The PDK used here is ASAP7 with modified .lib files: the timing, capacitance and power values were changed, while the .lef, .gds and wire RC files are unchanged. All results below are for the modified .lib, and differ from what the original PDK gives.

--- src/rtl/mem_io_bridge.sv ---
// mem_io_bridge: memory-stage address decoder between EX/MEM and DataMemory.
// Loads and stores that fall in a 32-byte I/O window are steered to on-block
// registers instead of RAM: an output port, a synchronized input port with
// change detect, an interval timer and a maskable interrupt line.
//
// Ports:
//   clk, reset     - system clock, synchronous active-high reset
//   Address        - byte address from the EX/MEM ALU result
//   WriteData      - store data from EX/MEM
//   MemWrite       - store strobe from EX/MEM
//   MemRead        - load strobe from EX/MEM
//   RAMReadData    - DataMemory read data
//   PortIn         - asynchronous external input
//   RAM_MemWrite   - store strobe to DataMemory, suppressed inside the window
//   RAM_MemRead    - load strobe to DataMemory, suppressed inside the window
//   ReadData       - load data to MEM/WB (I/O register or RAM data)
//   PortOut        - software-driven output port register
//   Irq            - interrupt request
//
// Register map (word offsets): 0 PORT_OUT, 1 PORT_IN, 2 STATUS (W1C),
// 3 TIMER_CMP, 4 TIMER_CNT, 5 IRQ_EN, 6/7 reserved (read 0).
module mem_io_bridge #(
  parameter logic [31:0] IO_BASE  = 32'h1001_0000,
  parameter int          IN_WIDTH = 8
) (
  input  logic                clk,
  input  logic                reset,
  input  logic [31:0]         Address,
  input  logic [31:0]         WriteData,
  input  logic                MemWrite,
  input  logic                MemRead,
  input  logic [31:0]         RAMReadData,
  input  logic [IN_WIDTH-1:0] PortIn,
  output logic                RAM_MemWrite,
  output logic                RAM_MemRead,
  output logic [31:0]         ReadData,
  output logic [31:0]         PortOut,
  output logic                Irq
);

  localparam logic [2:0] OFF_PORT_OUT  = 3'd0;
  localparam logic [2:0] OFF_PORT_IN   = 3'd1;
  localparam logic [2:0] OFF_STATUS    = 3'd2;
  localparam logic [2:0] OFF_TIMER_CMP = 3'd3;
  localparam logic [2:0] OFF_TIMER_CNT = 3'd4;
  localparam logic [2:0] OFF_IRQ_EN    = 3'd5;

  logic                is_io_s;
  logic [2:0]          offset_s;
  logic                io_wr_s;
  logic                wr_status_s;
  logic                in_change_s;
  logic                timer_hit_s;
  logic [31:0]         io_rdata_s;
  logic                unused_addr_lsb_s;

  logic [31:0]         port_out_r;
  logic [IN_WIDTH-1:0] s1_r;
  logic [IN_WIDTH-1:0] s2_r;
  logic [IN_WIDTH-1:0] prev_r;
  logic                in_changed_r;
  logic                timer_match_r;
  logic [31:0]         timer_cmp_r;
  logic [31:0]         timer_cnt_r;
  logic [1:0]          irq_en_r;

  // Byte lanes are ignored inside the window; every access is a full word.
  assign unused_addr_lsb_s = ^Address[1:0];

  assign is_io_s      = (Address[31:5] == IO_BASE[31:5]);
  assign offset_s     = Address[4:2];
  assign io_wr_s      = MemWrite & is_io_s;
  assign wr_status_s  = io_wr_s & (offset_s == OFF_STATUS);
  assign in_change_s  = (s2_r != prev_r);
  // A zero compare value disables the timer, so no match is ever raised then.
  assign timer_hit_s  = (timer_cmp_r != 32'd0) && (timer_cnt_r == timer_cmp_r);

  assign RAM_MemWrite = MemWrite & ~is_io_s;
  assign RAM_MemRead  = MemRead & ~is_io_s;
  assign ReadData     = is_io_s ? io_rdata_s : RAMReadData;
  assign PortOut      = port_out_r;
  assign Irq          = |({timer_match_r, in_changed_r} & irq_en_r);

  // I/O register read mux; reads see the pre-write value of the same cycle.
  always_comb begin
    io_rdata_s = 32'd0;
    case (offset_s)
      OFF_PORT_OUT:  io_rdata_s = port_out_r;
      OFF_PORT_IN:   io_rdata_s = 32'(s2_r);
      OFF_STATUS:    io_rdata_s = {30'd0, timer_match_r, in_changed_r};
      OFF_TIMER_CMP: io_rdata_s = timer_cmp_r;
      OFF_TIMER_CNT: io_rdata_s = timer_cnt_r;
      OFF_IRQ_EN:    io_rdata_s = {30'd0, irq_en_r};
      default:       io_rdata_s = 32'd0;
    endcase
  end

  // All I/O state: synchronizer, port/irq-enable registers, flags and timer.
  always_ff @(posedge clk) begin
    if (reset) begin
      s1_r          <= '0;
      s2_r          <= '0;
      prev_r        <= '0;
      port_out_r    <= 32'd0;
      irq_en_r      <= 2'd0;
      in_changed_r  <= 1'b0;
      timer_match_r <= 1'b0;
      timer_cmp_r   <= 32'd0;
      timer_cnt_r   <= 32'd0;
    end else begin
      s1_r   <= PortIn;
      s2_r   <= s1_r;
      prev_r <= s2_r;

      if (io_wr_s && (offset_s == OFF_PORT_OUT)) begin
        port_out_r <= WriteData;
      end else begin
        port_out_r <= port_out_r;
      end

      if (io_wr_s && (offset_s == OFF_IRQ_EN)) begin
        irq_en_r <= WriteData[1:0];
      end else begin
        irq_en_r <= irq_en_r;
      end

      // Hardware set beats a write-one-to-clear landing on the same edge.
      in_changed_r  <= in_change_s | (in_changed_r & ~(wr_status_s & WriteData[0]));
      timer_match_r <= timer_hit_s | (timer_match_r & ~(wr_status_s & WriteData[1]));

      // Writing the compare value or the counter restarts the count from 0.
      if (io_wr_s && (offset_s == OFF_TIMER_CMP)) begin
        timer_cmp_r <= WriteData;
        timer_cnt_r <= 32'd0;
      end else if ((io_wr_s && (offset_s == OFF_TIMER_CNT)) ||
                   (timer_cmp_r == 32'd0) || timer_hit_s) begin
        timer_cmp_r <= timer_cmp_r;
        timer_cnt_r <= 32'd0;
      end else begin
        timer_cmp_r <= timer_cmp_r;
        timer_cnt_r <= timer_cnt_r + 32'd1;
      end
    end
  end

endmodule

--- config.mk ---
export PLATFORM = asap7
export DESIGN_NAME = mem_io_bridge
export DESIGN_NICKNAME = d
export VERILOG_FILES = /design/src/rtl/mem_io_bridge.sv
export SDC_FILE = /design/constraint.sdc
export NUM_CORES = 1
export LEC_CHECK = 0
export BUFFER_PORTS_ARGS = -buffer_cell BUFx2_ASAP7_75t_R
export CAP_MARGIN = 20
export CORE_MARGIN = 1.2
export CORE_UTILIZATION = 60
export CORNER = TC
export CTS_BUF_LIST = BUFx16f_ASAP7_75t_R
export CTS_CLUSTER_SIZE = 12
export DETAILED_ROUTE_END_ITERATION = 10
export PLACE_DENSITY_LB_ADDON = 0.3
export RECOVER_POWER = 50
export REMOVE_ABC_BUFFERS = 1
export SETUP_SLACK_MARGIN = 30.0
export SKIP_LAST_GASP = 1
export SYNTH_ARGS = -nofsm -noshare
export SYNTH_HDL_FRONTEND = slang
export SYNTH_SLANG_ARGS = --single-unit
export TC_NLDM_LIB_FILES = /design/modified/asap7sc7p5t_AO_RVT_TT_nldm_211120.lib /design/modified/asap7sc7p5t_INVBUF_RVT_TT_nldm_220122.lib /design/modified/asap7sc7p5t_OA_RVT_TT_nldm_211120.lib /design/modified/asap7sc7p5t_SIMPLE_RVT_TT_nldm_211120.lib /design/modified/asap7sc7p5t_SEQ_RVT_TT_nldm_220123.lib
--- constraint.sdc ---
# times in ps, capacitances in fF
create_clock -name clk -period 600 [get_ports clk]
set_input_delay 120 -clock clk [delete_from_list [all_inputs] [get_ports clk]]
set_output_delay 120 -clock clk [all_outputs]
set_load 2 [all_outputs]
--- asap7_excerpts/config.mk ---
# Some lines of asap7/config.mk
# The design's config.mk overrides what is set with ?=.
export DONT_USE_CELLS          = *x1p*_ASAP7* *xp*_ASAP7*
export DONT_USE_CELLS          += SDF* ICG*
export IO_PLACER_H             ?= M4
export IO_PLACER_V             ?= M5
export MIN_ROUTING_LAYER       ?= M2
export MIN_CLK_ROUTING_LAYER   ?= M4
export MAX_ROUTING_LAYER       ?= M7
--- asap7_excerpts/tech.lef ---
# Some lines of asap7/lef/asap7_tech_1x_201209.lef
LAYER M1
  TYPE ROUTING ;
  DIRECTION VERTICAL ;
  PITCH 0.036 ;
  WIDTH 0.018 ;
END M1
LAYER M2
  TYPE ROUTING ;
  DIRECTION HORIZONTAL ;
  WIDTH 0.018 ;
  PITCH 0.045 0.036 ;
END M2
LAYER M3
  TYPE ROUTING ;
  DIRECTION VERTICAL ;
  PITCH 0.036 ;
  WIDTH 0.018 ;
END M3
LAYER M4
  TYPE ROUTING ;
  DIRECTION HORIZONTAL ;
  PITCH 0.048 ;
  WIDTH 0.024 ;
END M4
LAYER M5
  TYPE ROUTING ;
  DIRECTION VERTICAL ;
  PITCH 0.048 ;
  WIDTH 0.024 ;
END M5
LAYER M6
  TYPE ROUTING ;
  DIRECTION HORIZONTAL ;
  PITCH 0.064 ;
  WIDTH 0.032 ;
END M6
LAYER M7
  TYPE ROUTING ;
  DIRECTION VERTICAL ;
  PITCH 0.064 ;
  WIDTH 0.032 ;
  TYPE ROUTING ;
  DIRECTION VERTICAL ;
END M7
# Some lines of asap7/lef/asap7sc7p5t_28_R_1x_220121a.lef
SITE asap7sc7p5t
  CLASS CORE ;
  SIZE 0.054 BY 0.270 ;
END asap7sc7p5t
--- asap7_excerpts/setRC.tcl ---
# Some lines of asap7/setRC.tcl
# Resistance in kohm and capacitance in fF, per um of wire. Final timing uses extracted values instead.
set_layer_rc -layer M2 -resistance 4.62311E-02 -capacitance 1.84542E-01
set_layer_rc -layer M3 -resistance 3.63251E-02 -capacitance 1.53955E-01
set_layer_rc -layer M4 -resistance 2.03083E-02 -capacitance 1.89434E-01
set_layer_rc -layer M5 -resistance 1.93005E-02 -capacitance 1.71593E-01
set_layer_rc -layer M6 -resistance 1.18619E-02 -capacitance 1.76146E-01
set_layer_rc -layer M7 -resistance 1.25311E-02 -capacitance 1.47030E-01
set_wire_rc -signal -resistance 3.23151E-02 -capacitance 1.73323E-01
set_wire_rc -clock -resistance 5.13971E-02 -capacitance 1.44549E-01
--- asap7_excerpts/modified/cells.lib ---
/* modified .lib (not the original values) */
/* An excerpt, not the whole library; the values are the modified ones that the flow read. Cells:
   for some kinds of gate, the type with the most total area after synthesis of the first run. Some
   cells of the worst setup path after layout of the first run are included. Delay tables are given
   for some arcs of that path, cut to the rows and columns near its slews and loads. Further tables
   are examples, with their first few index points only. Units and nominal conditions, the same in
   each file, are given once. Everything else is left out. */
/* /design/modified/asap7sc7p5t_AO_RVT_TT_nldm_211120.lib (modified) */
library (asap7sc7p5t_AO_RVT_TT_nldm_211120) {
  delay_model : table_lookup;
  capacitive_load_unit (1,ff);
  leakage_power_unit : "1pW";
  time_unit : "1ps";
  voltage_unit : "1V";
  input_threshold_pct_fall : 50;
  input_threshold_pct_rise : 50;
  nom_voltage : 0.7;
  output_threshold_pct_fall : 50;
  output_threshold_pct_rise : 50;
  slew_lower_threshold_pct_fall : 10;
  slew_lower_threshold_pct_rise : 10;
  slew_upper_threshold_pct_fall : 90;
  slew_upper_threshold_pct_rise : 90;
  lu_table_template (delay_template_7x7_x1) {
    variable_1 : input_net_transition;
    variable_2 : total_output_net_capacitance;
  }
  cell (AO21x1_ASAP7_75t_R) {
    area : 0.08748;
    leakage_power () {
      value : 84.9331;
    }
    pin (Y) {
      direction : output;
      function : "(A1 * A2) + (B)";
      timing () {
        related_pin : "A1";
        timing_sense : positive_unate;
        timing_type : combinational;
        cell_rise (delay_template_7x7_x1) {
          index_1 ("5, 10");
          index_2 ("0.72, 1.44, 2.88");
          values ( \
            "16.8285, 20.1315, 26.1334", \
            "17.9467, 21.2481, 27.2445" \
          );
        }
      }
    }
    pin (A1) {
      direction : input;
      capacitance : 0.400338;
    }
    pin (A2) {
      direction : input;
      capacitance : 0.410414;
    }
    pin (B) {
      direction : input;
      capacitance : 0.410931;
    }
  }
}
/* /design/modified/asap7sc7p5t_INVBUF_RVT_TT_nldm_220122.lib (modified) */
library (asap7sc7p5t_INVBUF_RVT_TT_nldm_211120) {
  lu_table_template (delay_template_7x7_x1) {
    variable_1 : input_net_transition;
    variable_2 : total_output_net_capacitance;
  }
  power_lut_template (power_template_7x7_x1) {
    variable_1 : input_transition_time;
    variable_2 : total_output_net_capacitance;
  }
  cell (BUFx2_ASAP7_75t_R) {
    area : 0.0729;
    leakage_power () {
      value : 124.148;
    }
    pin (Y) {
      direction : output;
      function : "A";
      timing () {
        related_pin : "A";
        timing_sense : positive_unate;
        timing_type : combinational;
        cell_rise (delay_template_7x7_x1) {
          index_1 ("40, 80, 160, 320");
          index_2 ("5.76, 11.52, 23.04");
          values ( \
            "43.0626, 56.4652, 82.9344", \
            "51.7534, 65.2281, 91.7598", \
            "63.4486, 76.9553, 103.515", \
            "78.8783, 92.4573, 118.798" \
          );
        }
        cell_fall (delay_template_7x7_x1) {
          index_1 ("5, 10");
          index_2 ("2.88, 5.76, 11.52");
          values ( \
            "24.9605, 31.0654, 42.2921", \
            "26.9407, 33.0462, 44.2735" \
          );
        }
      }
      internal_power () {
        related_pin : "A";
        rise_power (power_template_7x7_x1) {
          index_1 ("5, 10, 20");
          index_2 ("1.44, 2.88, 5.76");
          values ( \
            "0.10949, 0.114726, 0.119454", \
            "0.107193, 0.111994, 0.117349", \
            "0.102413, 0.105478, 0.108916" \
          );
        }
      }
    }
    pin (A) {
      direction : input;
      capacitance : 0.45948;
    }
  }
  cell (INVx1_ASAP7_75t_R) {
    area : 0.04374;
    leakage_power () {
      value : 26.6026;
    }
    pin (Y) {
      direction : output;
      function : "!A";
      timing () {
        related_pin : "A";
        timing_sense : negative_unate;
        timing_type : combinational;
        cell_rise (delay_template_7x7_x1) {
          index_1 ("20, 40");
          index_2 ("2.88, 5.76, 11.52");
          values ( \
            "18.2016, 27.9135, 47.3359", \
            "24.283, 34.3672, 53.7612" \
          );
        }
      }
    }
    pin (A) {
      direction : input;
      capacitance : 0.446348;
    }
  }
}
/* /design/modified/asap7sc7p5t_OA_RVT_TT_nldm_211120.lib (modified) */
library (asap7sc7p5t_OA_RVT_TT_nldm_211120) {
  lu_table_template (delay_template_7x7_x1) {
    variable_1 : input_net_transition;
    variable_2 : total_output_net_capacitance;
  }
  power_lut_template (power_template_7x7_x1) {
    variable_1 : input_transition_time;
    variable_2 : total_output_net_capacitance;
  }
  cell (OA211x2_ASAP7_75t_R) {
    area : 0.11664;
    leakage_power () {
      value : 107.743;
    }
    pin (Y) {
      direction : output;
      function : "(A1 * B * C) + (A2 * B * C)";
      timing () {
        related_pin : "A1";
        timing_sense : positive_unate;
        timing_type : combinational;
        cell_rise (delay_template_7x7_x1) {
          index_1 ("5, 10, 20");
          index_2 ("1.44, 2.88, 5.76");
          values ( \
            "17.453, 20.2305, 24.8679", \
            "18.3877, 21.1688, 25.8007", \
            "20.4411, 23.2121, 27.8303" \
          );
        }
      }
      internal_power () {
        related_pin : "C";
        when : "(!A1 * A2 * B)";
        rise_power (power_template_7x7_x1) {
          index_1 ("5, 10, 20");
          index_2 ("1.44, 2.88, 5.76");
          values ( \
            "0.136838, 0.141333, 0.147076", \
            "0.135405, 0.140001, 0.146138", \
            "0.134384, 0.138628, 0.144396" \
          );
        }
      }
    }
    pin (A1) {
      direction : input;
      capacitance : 0.42464;
    }
    pin (A2) {
      direction : input;
      capacitance : 0.44971;
    }
    pin (B) {
      direction : input;
      capacitance : 0.342616;
    }
    pin (C) {
      direction : input;
      capacitance : 0.351875;
    }
  }
}
/* /design/modified/asap7sc7p5t_SIMPLE_RVT_TT_nldm_211120.lib (modified) */
library (asap7sc7p5t_SIMPLE_RVT_TT_nldm_211120) {
  lu_table_template (delay_template_7x7_x1) {
    variable_1 : input_net_transition;
    variable_2 : total_output_net_capacitance;
  }
  cell (AND2x2_ASAP7_75t_R) {
    area : 0.08748;
    leakage_power () {
      value : 88.3737;
    }
    pin (Y) {
      direction : output;
      function : "(A * B)";
    }
    pin (A) {
      direction : input;
      capacitance : 0.45916;
    }
    pin (B) {
      direction : input;
      capacitance : 0.500006;
    }
  }
  cell (AND5x1_ASAP7_75t_R) {
    area : 0.11664;
    pin (Y) {
      direction : output;
      function : "(A * B * C * D * E)";
      timing () {
        related_pin : "A";
        timing_sense : positive_unate;
        timing_type : combinational;
        cell_rise (delay_template_7x7_x1) {
          index_1 ("160, 320");
          index_2 ("5.76, 11.52, 23.04");
          values ( \
            "55.2317, 71.42, 102.282", \
            "65.3333, 81.2355, 112.007" \
          );
        }
      }
    }
    pin (A) {
      direction : input;
      capacitance : 0.489681;
    }
    pin (B) {
      direction : input;
      capacitance : 0.444279;
    }
    pin (C) {
      direction : input;
      capacitance : 0.443397;
    }
    pin (D) {
      direction : input;
      capacitance : 0.444764;
    }
    pin (E) {
      direction : input;
      capacitance : 0.479773;
    }
  }
  cell (NAND2x1_ASAP7_75t_R) {
    area : 0.08748;
    leakage_power () {
      value : 82.112;
    }
    pin (Y) {
      direction : output;
      function : "(!A) + (!B)";
      timing () {
        related_pin : "A";
        timing_sense : negative_unate;
        timing_type : combinational;
        cell_rise (delay_template_7x7_x1) {
          index_1 ("5, 10");
          index_2 ("0.72, 1.44");
          values ( \
            "7.1602, 9.2055", \
            "8.34382, 10.4563" \
          );
        }
      }
    }
    pin (A) {
      direction : input;
      capacitance : 0.990183;
    }
    pin (B) {
      direction : input;
      capacitance : 0.990331;
    }
  }
  cell (NOR2x1_ASAP7_75t_R) {
    area : 0.08748;
    leakage_power () {
      value : 91.0897;
    }
    pin (Y) {
      direction : output;
      function : "(!A * !B)";
      timing () {
        related_pin : "A";
        timing_sense : negative_unate;
        timing_type : combinational;
        cell_rise (delay_template_7x7_x1) {
          index_1 ("5, 10, 20");
          index_2 ("0.72, 1.44");
          values ( \
            "8.07165, 10.5117", \
            "9.37932, 11.8386", \
            "11.4555, 14.1921" \
          );
        }
      }
    }
    pin (A) {
      direction : input;
      capacitance : 0.660898;
    }
    pin (B) {
      direction : input;
      capacitance : 0.671339;
    }
  }
  cell (OR4x1_ASAP7_75t_R) {
    area : 0.10206;
    leakage_power () {
      value : 92.38;
    }
    pin (Y) {
      direction : output;
      function : "(A) + (B) + (C) + (D)";
    }
    pin (A) {
      direction : input;
      capacitance : 0.542519;
    }
    pin (B) {
      direction : input;
      capacitance : 0.502188;
    }
    pin (C) {
      direction : input;
      capacitance : 0.498477;
    }
    pin (D) {
      direction : input;
      capacitance : 0.516181;
    }
  }
  cell (OR5x1_ASAP7_75t_R) {
    area : 0.11664;
    pin (Y) {
      direction : output;
      function : "(A) + (B) + (C) + (D) + (E)";
      timing () {
        related_pin : "E";
        timing_sense : positive_unate;
        timing_type : combinational;
        cell_rise (delay_template_7x7_x1) {
          index_1 ("80, 160, 320");
          index_2 ("0.72, 1.44");
          values ( \
            "31.9073, 34.7137", \
            "41.5691, 44.5756", \
            "54.1217, 57.4863" \
          );
        }
      }
    }
    pin (A) {
      direction : input;
      capacitance : 0.470162;
    }
    pin (B) {
      direction : input;
      capacitance : 0.427397;
    }
    pin (C) {
      direction : input;
      capacitance : 0.425885;
    }
    pin (D) {
      direction : input;
      capacitance : 0.426459;
    }
    pin (E) {
      direction : input;
      capacitance : 0.460409;
    }
  }
  cell (XOR2x2_ASAP7_75t_R) {
    area : 0.16038;
    leakage_power () {
      value : 169.899;
    }
    pin (Y) {
      direction : output;
      function : "(A * !B) + (!A * B)";
      timing () {
        related_pin : "A";
        timing_sense : positive_unate;
        timing_type : combinational;
        when : "!B";
        cell_rise (delay_template_7x7_x1) {
          index_1 ("5, 10, 20");
          index_2 ("1.44, 2.88, 5.76");
          values ( \
            "21.0536, 24.6241, 30.7435", \
            "22.1561, 25.7242, 31.8435", \
            "24.2004, 27.7519, 33.8499" \
          );
        }
      }
    }
    pin (A) {
      direction : input;
      capacitance : 0.911629;
    }
    pin (B) {
      direction : input;
      capacitance : 0.962311;
    }
  }
}
/* /design/modified/asap7sc7p5t_SEQ_RVT_TT_nldm_220123.lib (modified) */
library (asap7sc7p5t_SEQ_RVT_TT_nldm_220123) {
  lu_table_template (delay_template_7x7) {
    variable_1 : input_net_transition;
    variable_2 : total_output_net_capacitance;
  }
  power_lut_template (passive_power_template_7x1) {
    variable_1 : input_transition_time;
  }
  cell (DFFHQNx1_ASAP7_75t_R) {
    area : 0.2916;
    leakage_power () {
      value : 181.492;
    }
    pin (QN) {
      direction : output;
      function : "IQN";
      timing () {
        related_pin : "CLK";
        timing_sense : non_unate;
        timing_type : rising_edge;
        cell_rise (delay_template_7x7) {
          index_1 ("5, 10");
          index_2 ("0.72, 1.44, 2.88");
          values ( \
            "30.4756, 33.643, 38.8017", \
            "31.5973, 34.7683, 39.9281" \
          );
        }
      }
    }
    pin (CLK) {
      direction : input;
      capacitance : 0.441504;
      internal_power () {
        when : "(!D * !QN)";
        fall_power (passive_power_template_7x1) {
          index_1 ("5, 10, 20");
          values ( \
            "0.378732, 0.376467, 0.372574" \
          );
        }
      }
    }
    pin (D) {
      direction : input;
      capacitance : 0.519704;
    }
    ff (IQN,IQNN) {
      clocked_on : "CLK";
      next_state : "!D";
    }
  }
}
(results with the modified .lib)
==> Word-level counts from Yosys, hierarchy flattened <==
Index checks and enable logic that the tools add are counted.
{ "word_totals": {"reg_bits": 124, "inputBits": 108, "out_inout_bits": 67} }
{ "classes": {"add_sub_neg": 1, "n_eq_ne": 8, "muxes": 2, "n_bitwise": 14, "n_reduce_logical": 12} }
{ "ops": {"columns": ["operator", "n"], "rows": [
  ["one-hot mux 32 bit (6 select lines)", 1],
  ["adder 32 x 1 -> 32 bit, second input constant", 1],
  ["== test 32 bit", 1],
  ["logical NOT 32 bit", 1],
  ["two-way mux 32 bit", 1],
  ["nonzero test 32 bit", 1],
  ["== test 27 x 24 -> 1 bit, second input constant", 1],
  ["AND 1 bit", 8],
  ["inequality test 8 bit", 1],
  ["== test 3 x 2 -> 1 bit, second input constant", 2],
  ["== test 3 bit, second input constant", 2],
  ["logical AND 1 bit", 5],
  ["== test 3 x 1 -> 1 bit, second input constant", 1],
  ["logical NOT 3 bit", 1],
  ["NOT 1 bit", 3],
  ["OR reduction 3 bit", 1],
  ["AND 2 bit", 1],
  ["logical OR 1 bit", 2],
  ["OR 1 bit", 2],
  ["OR reduction 2 bit", 1]
]} }

==> Depth between registers and ports, before layout <==
Gate-level depths: netlist of the first run.
{ "depth": {"ltp_word": 7, "ltp_mapped": 9, "ltp_nobuf": 5} }

==> Worst setup path before layout of the first run <==
Ideal clock, no wire load.
{ "synth_path": {"path_kind": "input -> output", "start": "input port Address[11]", "end": "output port ReadData[12]", "arrival_ps": 334.4, "required_ps": 480.0, "slack_ps": 145.6, "stages": 8, "path_buffers": 3, "path_cell_list": "OR4x1 OR5x1 OR3x1 BUFx2 BUFx3 AND2x2 AO21x1 BUFx2"} }
{ "synth_via": {"elab_chain_len": 2} }
{ "synth_rtl": {"columns": ["item", "line_no", "rtl"], "rows": [
  ["start, declared", "28", "input logic [31:0] Address,"],
  ["== test 27 x 24 -> 1 bit", "70", "assign is_io_s = (Address[31:5] == IO_BASE[31:5]);"],
  ["two-way mux 32 bit", "80", "assign ReadData = is_io_s ? io_rdata_s : RAMReadData;"],
  ["end, declared", "36", "output logic [31:0] ReadData,"]
]} }
Every way passes these cells.

==> Worst setup path in the final report of the first run <==
{ "layout_path": {"start": "input port Address[3]", "end": "register timer_cnt_r[31]"} }
{ "layout_via": {"elab_chain_len": 5, "elab_cells_between_ends": 7, "cone_classes": "2 x eq/ne; 5 x reduce/logical"} }
{ "layout_rtl": {"columns": ["item", "line_no", "rtl"], "rows": [
  ["== test 3 bit", "135", "end else if ((io_wr_s && (offset_s == OFF_TIMER_CNT)) ||"],
  ["logical AND 1 bit", "135", null],
  ["logical OR 1 bit", "135", null],
  ["logical OR 1 bit", "136", "(timer_cmp_r == 32'd0) || timer_hit_s) begin"],
  ["OR reduction 3 bit (no source line) (*)", null, null],
  ["end signal, assigned", "141", "timer_cnt_r <= timer_cnt_r + 32'd1;"],
  ["end, declared", "64", "logic [31:0] timer_cnt_r;"]
]} }
Mark *: on every way between the ends. The rest lies on a longest branch, timed or not.
A chain may end at the register's enable or synchronous reset.

==> Cells and area after synthesis of the first run, for the excerpt's cell types <==
{ "synth_cells_by_type": {"columns": ["lib_cell", "n", "total_area_um2"], "rows": [
  ["DFFHQNx1", 124, 36.158],
  ["BUFx2", 133, 9.696],
  ["OA211x2", 66, 7.698],
  ["NAND2x1", 77, 6.736],
  ["XOR2x2", 42, 6.736],
  ["AND2x2", 59, 5.161],
  ["AO21x1", 58, 5.074],
  ["AND5x1", 27, 3.149],
  ["OR4x1", 26, 2.654],
  ["INVx1", 42, 1.837],
  ["NOR2x1", 17, 1.487],
  ["OR5x1", 12, 1.400],
  ["types not in the excerpt (17)", 153, 18.123],
  ["all cells", 836, 105.909]
]} }

==> Slew, load and delay along the final worst setup path of the first run <==
With extracted wires. A load is pins plus wire; the timer also models wire resistance, so a delay can differ from the table's value at that load.
{ "layout_path_start": {"path_kind": "input -> register", "port_arrival_ps": 120.0} }
{ "layout_arcs": {"columns": ["lib_cell", "arc", "edge_in_out", "wire_delay_in_ps", "in_slew_ps", "fanout", "output_load_fF", "cell_delay_ps", "out_arrival_ps"], "rows": [
  ["BUFx2", "A to Y", "fall to fall", 0.0, 0.2, 7, 4.49, 26.3, 146.3],
  ["INVx1", "A to Y", "fall to rise", 0.5, 23.9, 4, 3.19, 20.2, 167.0],
  ["OR3x1", "C to Y", "rise to rise", 0.5, 28.8, 16, 19.93, 76.2, 243.6],
  ["BUFx2", "A to Y", "rise to rise", 3.8, 153.9, 12, 14.39, 81.7, 329.2],
  ["OR5x1", "E to Y", "rise to rise", 1.1, 83.0, 1, 0.56, 31.7, 362.0],
  ["BUFx3", "A to Y", "rise to rise", 0.0, 9.4, 96, 77.01, 115.7, 477.7],
  ["AND5x1", "A to Y", "rise to rise", 50.1, 329.5, 1, 0.70, 52.0, 579.7]
]} }
{ "layout_path_end": {"arrival_ps": 579.8, "required_ps": 651.7, "slack_ps": 71.9} }

(results with the modified .lib)
==> impl_metrics.tcl, run 1 <==
set metrics [dict create \
    outcome "complete, but fails checks" \
    violations "max-slew violations" \
    ys_top_cells_by_area "DFFHQNx1, BUFx2, OA211x2" \
    relSlewSlack_pct -3.35 \
    worst_pin_slew_ps 331 \
    rows 48 \
    rsz0062_at_grt "false" \
    netlist.top_cell.by_area "DFFHQNx1" \
    synth_xor_area_share_pct 7.57 \
    clk_latency_ps 68 \
    die_area_um2 246 \
    path_max_fanout 96 \
    synth_warnings 1 \
    netlist_top_cells_count "BUFx2, DFFHQNx1, NAND2x1" \
    ios 175 \
    synth_fa_ha_area_share_pct 0 \
    synth-seq-area-share_pct 34.1 \
    vias 7634 \
    postRouteAntennaNets 0 \
    final_layout_size_suffix_gt1_share_pct 45.9 \
    period_share_pct 88.0 \
    synth_compound_area_share_pct 20.1 \
    grtUsageTotal_pct 11.2 \
    finalSetupTns_ps 0 \
    hold_path_class "flip-flop to flip-flop" \
    syn_inst 836 \
    finalHoldViolations 0 \
    dp_hpwl_um 1630 \
    multiInputGateArea_um2 55.1 \
    critPathKind "input port to flip-flop" \
    io_buffers 172 \
    worstSetupStartpointType "input port" \
    cts_tree "done" \
    gp_congestion 0.566 \
    h-tree-depth 4 \
    gr-usage-m4_pct 4.11 \
    cellPowerDensity_mw_per_mm2 3920 \
    start_util_pct 61.8 \
    die_y_um 15.7 \
    drtIter0Drc 231 \
    synth_ff_type "DFFHQNx1" \
    vias_per_cell 7.77 \
    fin_worst_skew_ps 8.44 \
    grt_max_degree 97 \
    cts_setup_buffers 0 \
    clockBufferDepth 2 \
    ir_drop_mv 2.02 \
    area_growth_pct 12.2 \
    final_nets 982 \
    use_m2_pct 23.4 \
    cp-end-kind "flip-flop" \
    post_drt_wl_per_cell_um 2.32 \
    setup_viol 0 \
    drc 0 \
    leakagePower_nw 87.7 \
    clock-sinks 124 \
    yosysMostFrequentCell "BUFx2" \
    core_um2 171 \
    diodes 0 \
    use_m3_pct 22.9 \
    cts_root_buffer "BUFx16f" \
    grt_pass1_wl_um 3560 \
    ctsHoldBuffers 0 \
    grt-ovfl-total 0 \
    synth_top_area_share_pct 34.1 \
    cts_buffers 17 \
    wirelength_um 2280 \
    cp_data_arrival_time_ps 580 \
    ys_ff_latch 124 \
    die_w_um 15.7 \
    cap_violations 0 \
    syn_area_per_cell_um2 0.127 \
    min_period_ps 528 \
    seqCellArea_um2 36.2 \
    ys_types 29 \
    firstDrtPassIters 4 \
    fillerInstances 830 \
    max_freq_mhz 1890 \
    slew_violations 25 \
    cts-resized-gates 0 \
    busiest_layer "M2" \
    ys_async_sr_fraction_pct 0 \
    synth_comb_area_leader "simple AND/OR/NAND/NOR gates" \
    grt_pass1_vias 7390 \
    synthSimpleGateAreaFrac_pct 24.4 \
    hold_ws_ps 26.7 \
    clk_pin_slew_ps 13 \
    crit_required_ps 652 \
    syn_area_um2 106 \
]
[per-stage QoR]
| step | cell area (um^2) | setup WS, ps | instances | power (mW) | utilization [%] |
|---|---|---|---|---|---|
| 6_report | 119 | 71.9 | 983 | 0.465 | 69.3 |
| 5_1_grt | 119 | 72.1 | 983 | 0.477 | 69.3 |
| 4_1_cts | 119 | 84.8 | 983 | 0.467 | 69.4 |
| 3_5_place_dp | 109 | 83.9 | 951 | 0.206 | 63.7 |
| 3_3_place_gp | 109 | 90.9 | 951 | 0.205 | 63.7 |
| 2_1_floorplan | 93.1 | 31.5 | 676 | 0.189 | - |
[worst max-delay path, stage by stage]
cell	delay, ps
BUFx2	26
INVx1	20
OR3x1	76
BUFx2	82
OR5x1	32
BUFx3	116
AND5x1	52
[where the power goes]
group	internal, mW	switching (mW)
logic	0.0169	0.0197
clock network	0.136	0.128
registers	0.164	0.00132
total	0.316	0.149
[cells in the final DEF (no fill, tap or decap), drive strengths merged]
cell / n
BUF: 196
DFFHQN: 124
NAND2: 77
OA211: 66
AND2: 59
AO21: 58
INV: 45
XOR2: 42
OAI22: 37
AND5: 27
OR4: 26
OR3: 21
AND4: 18
NOR2: 17
OR5: 12
CKINVDC: 12
OR2: 10
OAI21: 10
XNOR2: 8
OA21: 7
AOI21: 4
AND3: 4
OA22: 3
NOR3: 2
OA222: 1
AOI211: 1
[routing by layer]
metal	wire length [um]	vias up
M1	-	2922
M6	0	0
M5	112	0
M7	0	-
M3	1140	555
M2	800	4035
M4	228	122
[path summary, 6_finish.rpt]
| kind | start | end | slack [ps] | cells after the start |
|---|---|---|---|---|
| worst max-delay path | Address[3] | timer_cnt_r[31] | 72 | 7 |
| worst min-delay path | s1_r[2] | s2_r[2] | 27 | 1 |
| worst max register to register | timer_cnt_r[4] | timer_cnt_r[18] | 321 | 5 |
| worst min register to register | s1_r[2] | s2_r[2] | 27 | 1 |
[kinds of logic after synthesis]
group                  count (synthesis)
buffers and inverters                202
flip-flops                           124
AO/OA/AOI/OAI                        187
AND/OR/NAND/NOR                      273
XOR/XNOR                              50
[area by class of cell]
class                      count  area share (%)
sequential                   124            30.4
tap                           96            2.36
multi-input combinational    510            46.4
timing repair buffer         179            11.0
inverter                      42            1.55
clock buffer                  17            4.59
clock inverter                15            3.63
[registers in the layout, indices dropped and copies added, names as in the netlist]
signal and count:
prev_r 8, s1_r 8, timer_match_r 1, timer_cmp_r 32
s2_r 8, timer_cnt_r 32, in_changed_r 1, PortOut 32
irq_en_r 2
(Power assumes the default switching activity.)
==> inputs of run 2 (changes only) <==
CORE_UTILIZATION = 56   (was 60)
clock period = 564 ps   (was 600 ps; I/O delays follow)
(results with the modified .lib)
==> run 2 against run 1 <==
  * The run still ends with max-slew violations unresolved
  * First-iteration DRC count fell by 18%
  * Setup slack got worse by 9.8 ps
  * Register-to-register slack got worse by 35 ps
  * Final area down 0.92%
  * Combinational power increased by 6.8%
  * Global-route usage is 0.60 points lower
  * Via count up 0.38%
  * Cell count rose by 0.71%
  * Utilization is 5.5 points lower
  * Critical path type unchanged
  * Largest power group unchanged
  * Highest routed layer unchanged
==> impl_metrics.tcl, run 2 (synthesis results as in run 1) <==
set metrics [dict create \
    outcome "complete, but fails checks" \
    violations "max-slew violations" \
    cts_buffers 17 \
    multiInputGateArea_um2 55.1 \
    wl_m3_um 1130 \
    clockBufferDepth 2 \
    wl_m4_um 227 \
    grt_pass1_wl_um 3600 \
    clock-sinks 124 \
    seqCellArea_um2 36.2 \
    hold_ws_ps 30.6 \
    dp.cells 958 \
    drtIter0Drc 190 \
    ctsHoldBuffers 0 \
    diodes 0 \
    leakagePower_nw 87.7 \
    grt_max_degree 97 \
    drc 0 \
    final_nets 985 \
    final_layout_size_suffix_gt1_share_pct 45.8 \
    critPathKind "input port to flip-flop" \
    reg2reg_to "timer_cnt_r[30]" \
    relSlewSlack_pct -37.6 \
    start_util_pct 57.4 \
    total_power_uw 476 \
    cp_data_arrival_time_ps 553 \
    hold_path_class "flip-flop to flip-flop" \
    layout_commonest_cell "BUFx2" \
    area_growth_pct 11.1 \
    r2r_setup_slack_ps 286 \
    setup_viol 0 \
    clk_pin_slew_ps 12 \
    dp_hpwl_um 1670 \
    crit_required_ps 615 \
    slew_violations 97 \
    cts_setup_buffers 0 \
    fin_area_um2 118 \
    cts_tree "done" \
    cap_violations 0 \
    grt-ovfl-total 0 \
    grtUsageTotal_pct 10.6 \
    clk_latency_ps 66 \
    holdPathStages 1 \
    hold_start "s1_r[7]" \
    fin_worst_skew_ps 5.44 \
    final_util_pct 63.8 \
    grt_pass1_vias 7288 \
    placed_area_um2 110 \
    min_period_ps 502 \
    cts_root_buffer "BUFx16f" \
    final_cell_mix "BUFx2, DFFHQNx1, NAND2x1" \
    dp_slack_ps 61.6 \
    io_buffers 172 \
    max_freq_mhz 1990 \
    period_share_pct 89.0 \
    whs_endpoint "s2_r[7]" \
    post_drt_wl_per_cell_um 2.32 \
    timing.final.ws_setup_ps 62.2 \
    die_area_um2 261 \
    cts-resized-gates 0 \
    fillerInstances 942 \
    die_w_um 16.2 \
    postRouteAntennaNets 0 \
    finalHoldViolations 0 \
    rows 50 \
    cp-end-kind "flip-flop" \
    gp_congestion 0.556 \
    core_um2 184 \
    vias_per_cell 7.74 \
    r2r_cells 5 \
    worstSetupStartpointType "input port" \
    firstDrtPassIters 4 \
    ios 175 \
    rsz0062_at_grt "false" \
    worst_pin_slew_ps 440 \
    cellPowerDensity_mw_per_mm2 4050 \
    ir_drop_mv 1.91 \
    wirelength_um 2300 \
    reg2reg_from "timer_cnt_r[4]" \
    die_y_um 16.2 \
    finalSetupTns_ps 0 \
    h-tree-depth 4 \
    vias 7663 \
    final_cell_count_no_fill 990 \
    path_max_fanout 96 \
    wirelength_m2_um 814 \
]
==> run 2: cell type report <==
type | instances | share of cell area (%)
tap | 100 | 2.48
clock buffer | 17 | 4.63
clock inverter | 15 | 2.45
inverter | 42 | 1.56
sequential | 124 | 30.7
multi-input combinational | 510 | 46.8
timing repair buffer | 182 | 11.3
==> run 2: worst max path at each step <==
stage	to	startpoint	slack, ps
after global routing	ReadData[1]	Address[11]	54
after detailed placement	ReadData[1]	Address[11]	62
final	timer_cnt_r[30]	Address[3]	62
after floorplan	timer_cnt_r[11]	Address[3]	3
after global placement	ReadData[1]	Address[11]	66
after CTS	ReadData[1]	Address[11]	62
==> run 2: per-layer routing <==
layer / track usage [%] / part of all wire (%) / vias to the layer above
M6: 0 / 0 / 0
M3: 21.4 / 49 / 510
M1: - / - / 2928
M4: 3.44 / 9.9 / 130
M2: 22.5 / 35 / 4095
M7: 0 / 0 / -
M5: 4.21 / 5.4 / 0
==> run 2: report_power, final <==
part	switching [mW]	total [mW]	internal, mW
clock	0.122	0.261	0.139
sequential	0.00131	0.176	0.174
combinational	0.0211	0.0391	0.0180
==> run 2: worst max-delay path, cell delays in order <==
cell,delay [ps]
BUFx2,27
INVx1,20
OR3x1,18
BUFx2,64
OR5x1,36
BUFx2,179
AND5x1,60
==> inputs of run 3 (changes only) <==
CORE_UTILIZATION = 45   (was 56)
TNS_END_PERCENT = 1   (was not set)
(results with the modified .lib)
==> run 3 against run 2 <==
  * The flow still finishes with violations (max-slew violations)
  * Highest routed layer unchanged
  * Non-clock buffer count grew 2
  * Via count shrank 2.9%
  * Cell count grew 1.3%
  * Clock-buffer cell count is the same
  * Critical endpoint is now timer_cnt_r[9]
  * Setup slack gained 1.8 ps
==> impl_metrics.tcl, run 3 (synthesis results as in run 1) <==
set metrics [dict create \
    diodes 0 \
    grt-ovfl-total 0 \
    relSlewSlack_pct -38.7 \
    slowest_delay_ps 178 \
    outcome "complete, but fails checks" \
    cts_tree "done" \
    crit_start "Address[4]" \
    critPathSlowestCell "BUFx2" \
    die_y_um 17.7 \
    gp_congestion 0.562 \
    hold_ws_ps 30.8 \
    cp_cell_sequence "BUFx2 -> OR3x1 -> BUFx2 -> OR5x1 -> BUFx2 -> AND5x1" \
    grt_pass1_wl_um 3480 \
    setup_viol 0 \
    core_um2 231 \
    r2r_cells 5 \
    vias 7438 \
    clk_latency_ps 70 \
    cts-resized-gates 0 \
    ctsHoldBuffers 0 \
    ir_drop_mv 2.29 \
    whs_endpoint "s2_r[1]" \
    grt_max_degree 97 \
    fin_worst_skew_ps 10.6 \
    wirelength_um 2230 \
    worstSetupStartpointType "input port" \
    post_drt_wl_per_cell_um 2.23 \
    finalSetupTns_ps 0 \
    period_share_pct 88.7 \
    holdPathStages 1 \
    final_cell_mix "BUFx2, DFFHQNx1, NAND2x1" \
    cts_setup_buffers 0 \
    finalHoldViolations 0 \
    start_util_pct 45.8 \
    path_max_fanout 96 \
    cp_data_arrival_time_ps 553 \
    layout_commonest_cell "BUFx2" \
    die_w_um 17.7 \
    postRouteAntennaNets 0 \
    die_area_um2 315 \
    final_nets 987 \
    total_power_uw 476 \
    crit_required_ps 617 \
    leakagePower_nw 87.9 \
    vias_per_cell 7.42 \
    grt_pass1_vias 6878 \
    final_layout_size_suffix_gt1_share_pct 46.1 \
    h-tree-depth 4 \
    dp.cells 972 \
    hold_path_class "flip-flop to flip-flop" \
    slew_violations 97 \
    max_freq_mhz 2000 \
    io_buffers 172 \
    clockBufferDepth 2 \
    cellPowerDensity_mw_per_mm2 4050 \
    final_cell_count_no_fill 1003 \
    cp-end-kind "flip-flop" \
    cap_violations 0 \
    worst-path-buf-inv 3 \
    area_growth_pct 11.0 \
    reg2reg_to "timer_cnt_r[30]" \
    hold_start "s1_r[1]" \
    critPathKind "input port to flip-flop" \
    r2r_setup_slack_ps 282 \
    violations "max-slew violations" \
    clk_pin_slew_ps 13 \
    fillerInstances 1203 \
    grtUsageTotal_pct 8.43 \
    min_period_ps 500 \
    reg2reg_from "timer_cnt_r[4]" \
    path_delay_family "buffers and inverters" \
    fin_area_um2 118 \
    ios 175 \
    drtIter0Drc 143 \
    cts_root_buffer "BUFx16f" \
    dp_hpwl_um 1680 \
    cp_common_cell "BUFx2" \
    placed_area_um2 110 \
    drc 0 \
    cts_buffers 17 \
    rsz0062_at_grt "false" \
    firstDrtPassIters 4 \
    worst_pin_slew_ps 444 \
    rows 56 \
    clock-sinks 124 \
]
[run 3: changes by cell type in the layout (fill, tap and decap cells not counted), sizes merged]
cell and delta:
BUF +2, CKINVDC -3, INV +2
[run 3: layout make-up]
| type | instances | area (um^2) | share of cell area (%) |
|---|---|---|---|
| clock inverters | 14 | 2.22 | 1.89 |
| multi-input cells | 510 | 55.1 | 46.9 |
| clock buffers | 17 | 5.45 | 4.64 |
| inverters | 42 | 1.84 | 1.56 |
| flip-flops and latches | 124 | 36.2 | 30.8 |
| repair buffers | 184 | 13.5 | 11.5 |
| well taps | 112 | 3.27 | 2.78 |
[run 3: worst max-delay path by stage]
stage | endpoint | cells after the start | slack [ps]
after global routing | timer_cnt_r[9] | 6 | 58
after global placement | ReadData[15] | 7 | 98
after detailed placement | ReadData[15] | 7 | 96
final | timer_cnt_r[9] | 6 | 64
after CTS | ReadData[15] | 7 | 96
after floorplan | timer_cnt_r[11] | 4 | 3
[run 3: through the flow]
step	worst slack, ps	util (%)
2_1_floorplan	2.73	-
3_3_place_gp	98.3	47.7
3_5_place_dp	95.9	47.7
4_1_cts	95.8	51.0
5_1_grt	58.1	50.9
6_report	63.9	50.9
[run 3: per-layer routing]
metal / share of wire, % / track usage [%] / routed length (um)
M5: 5.1 / 3.25 / 114
M3: 47 / 15.9 / 1040
M2: 41 / 19.4 / 910
M7: 0 / 0 / 0
M6: 0 / 0 / 0
M4: 7.4 / 2.69 / 166
[run 3: worst reg2reg max path, stage by stage (launching register included)]
cell and delay, ps:
DFFHQNx1 48, XOR2x2 33, OR4x1 30, OR5x1 34, OR4x1 86, AND5x1 42
[run 3: power breakdown]
| part | internal, mW | total, mW | switching [mW] | leakage, nW |
|---|---|---|---|---|
| combinational | 0.0181 | 0.0389 | 0.0207 | 57.6 |
| clock | 0.139 | 0.261 | 0.122 | 8.80 |
| sequential | 0.174 | 0.176 | 0.00132 | 21.5 |
| total | 0.331 | 0.476 | 0.144 | 87.9 |
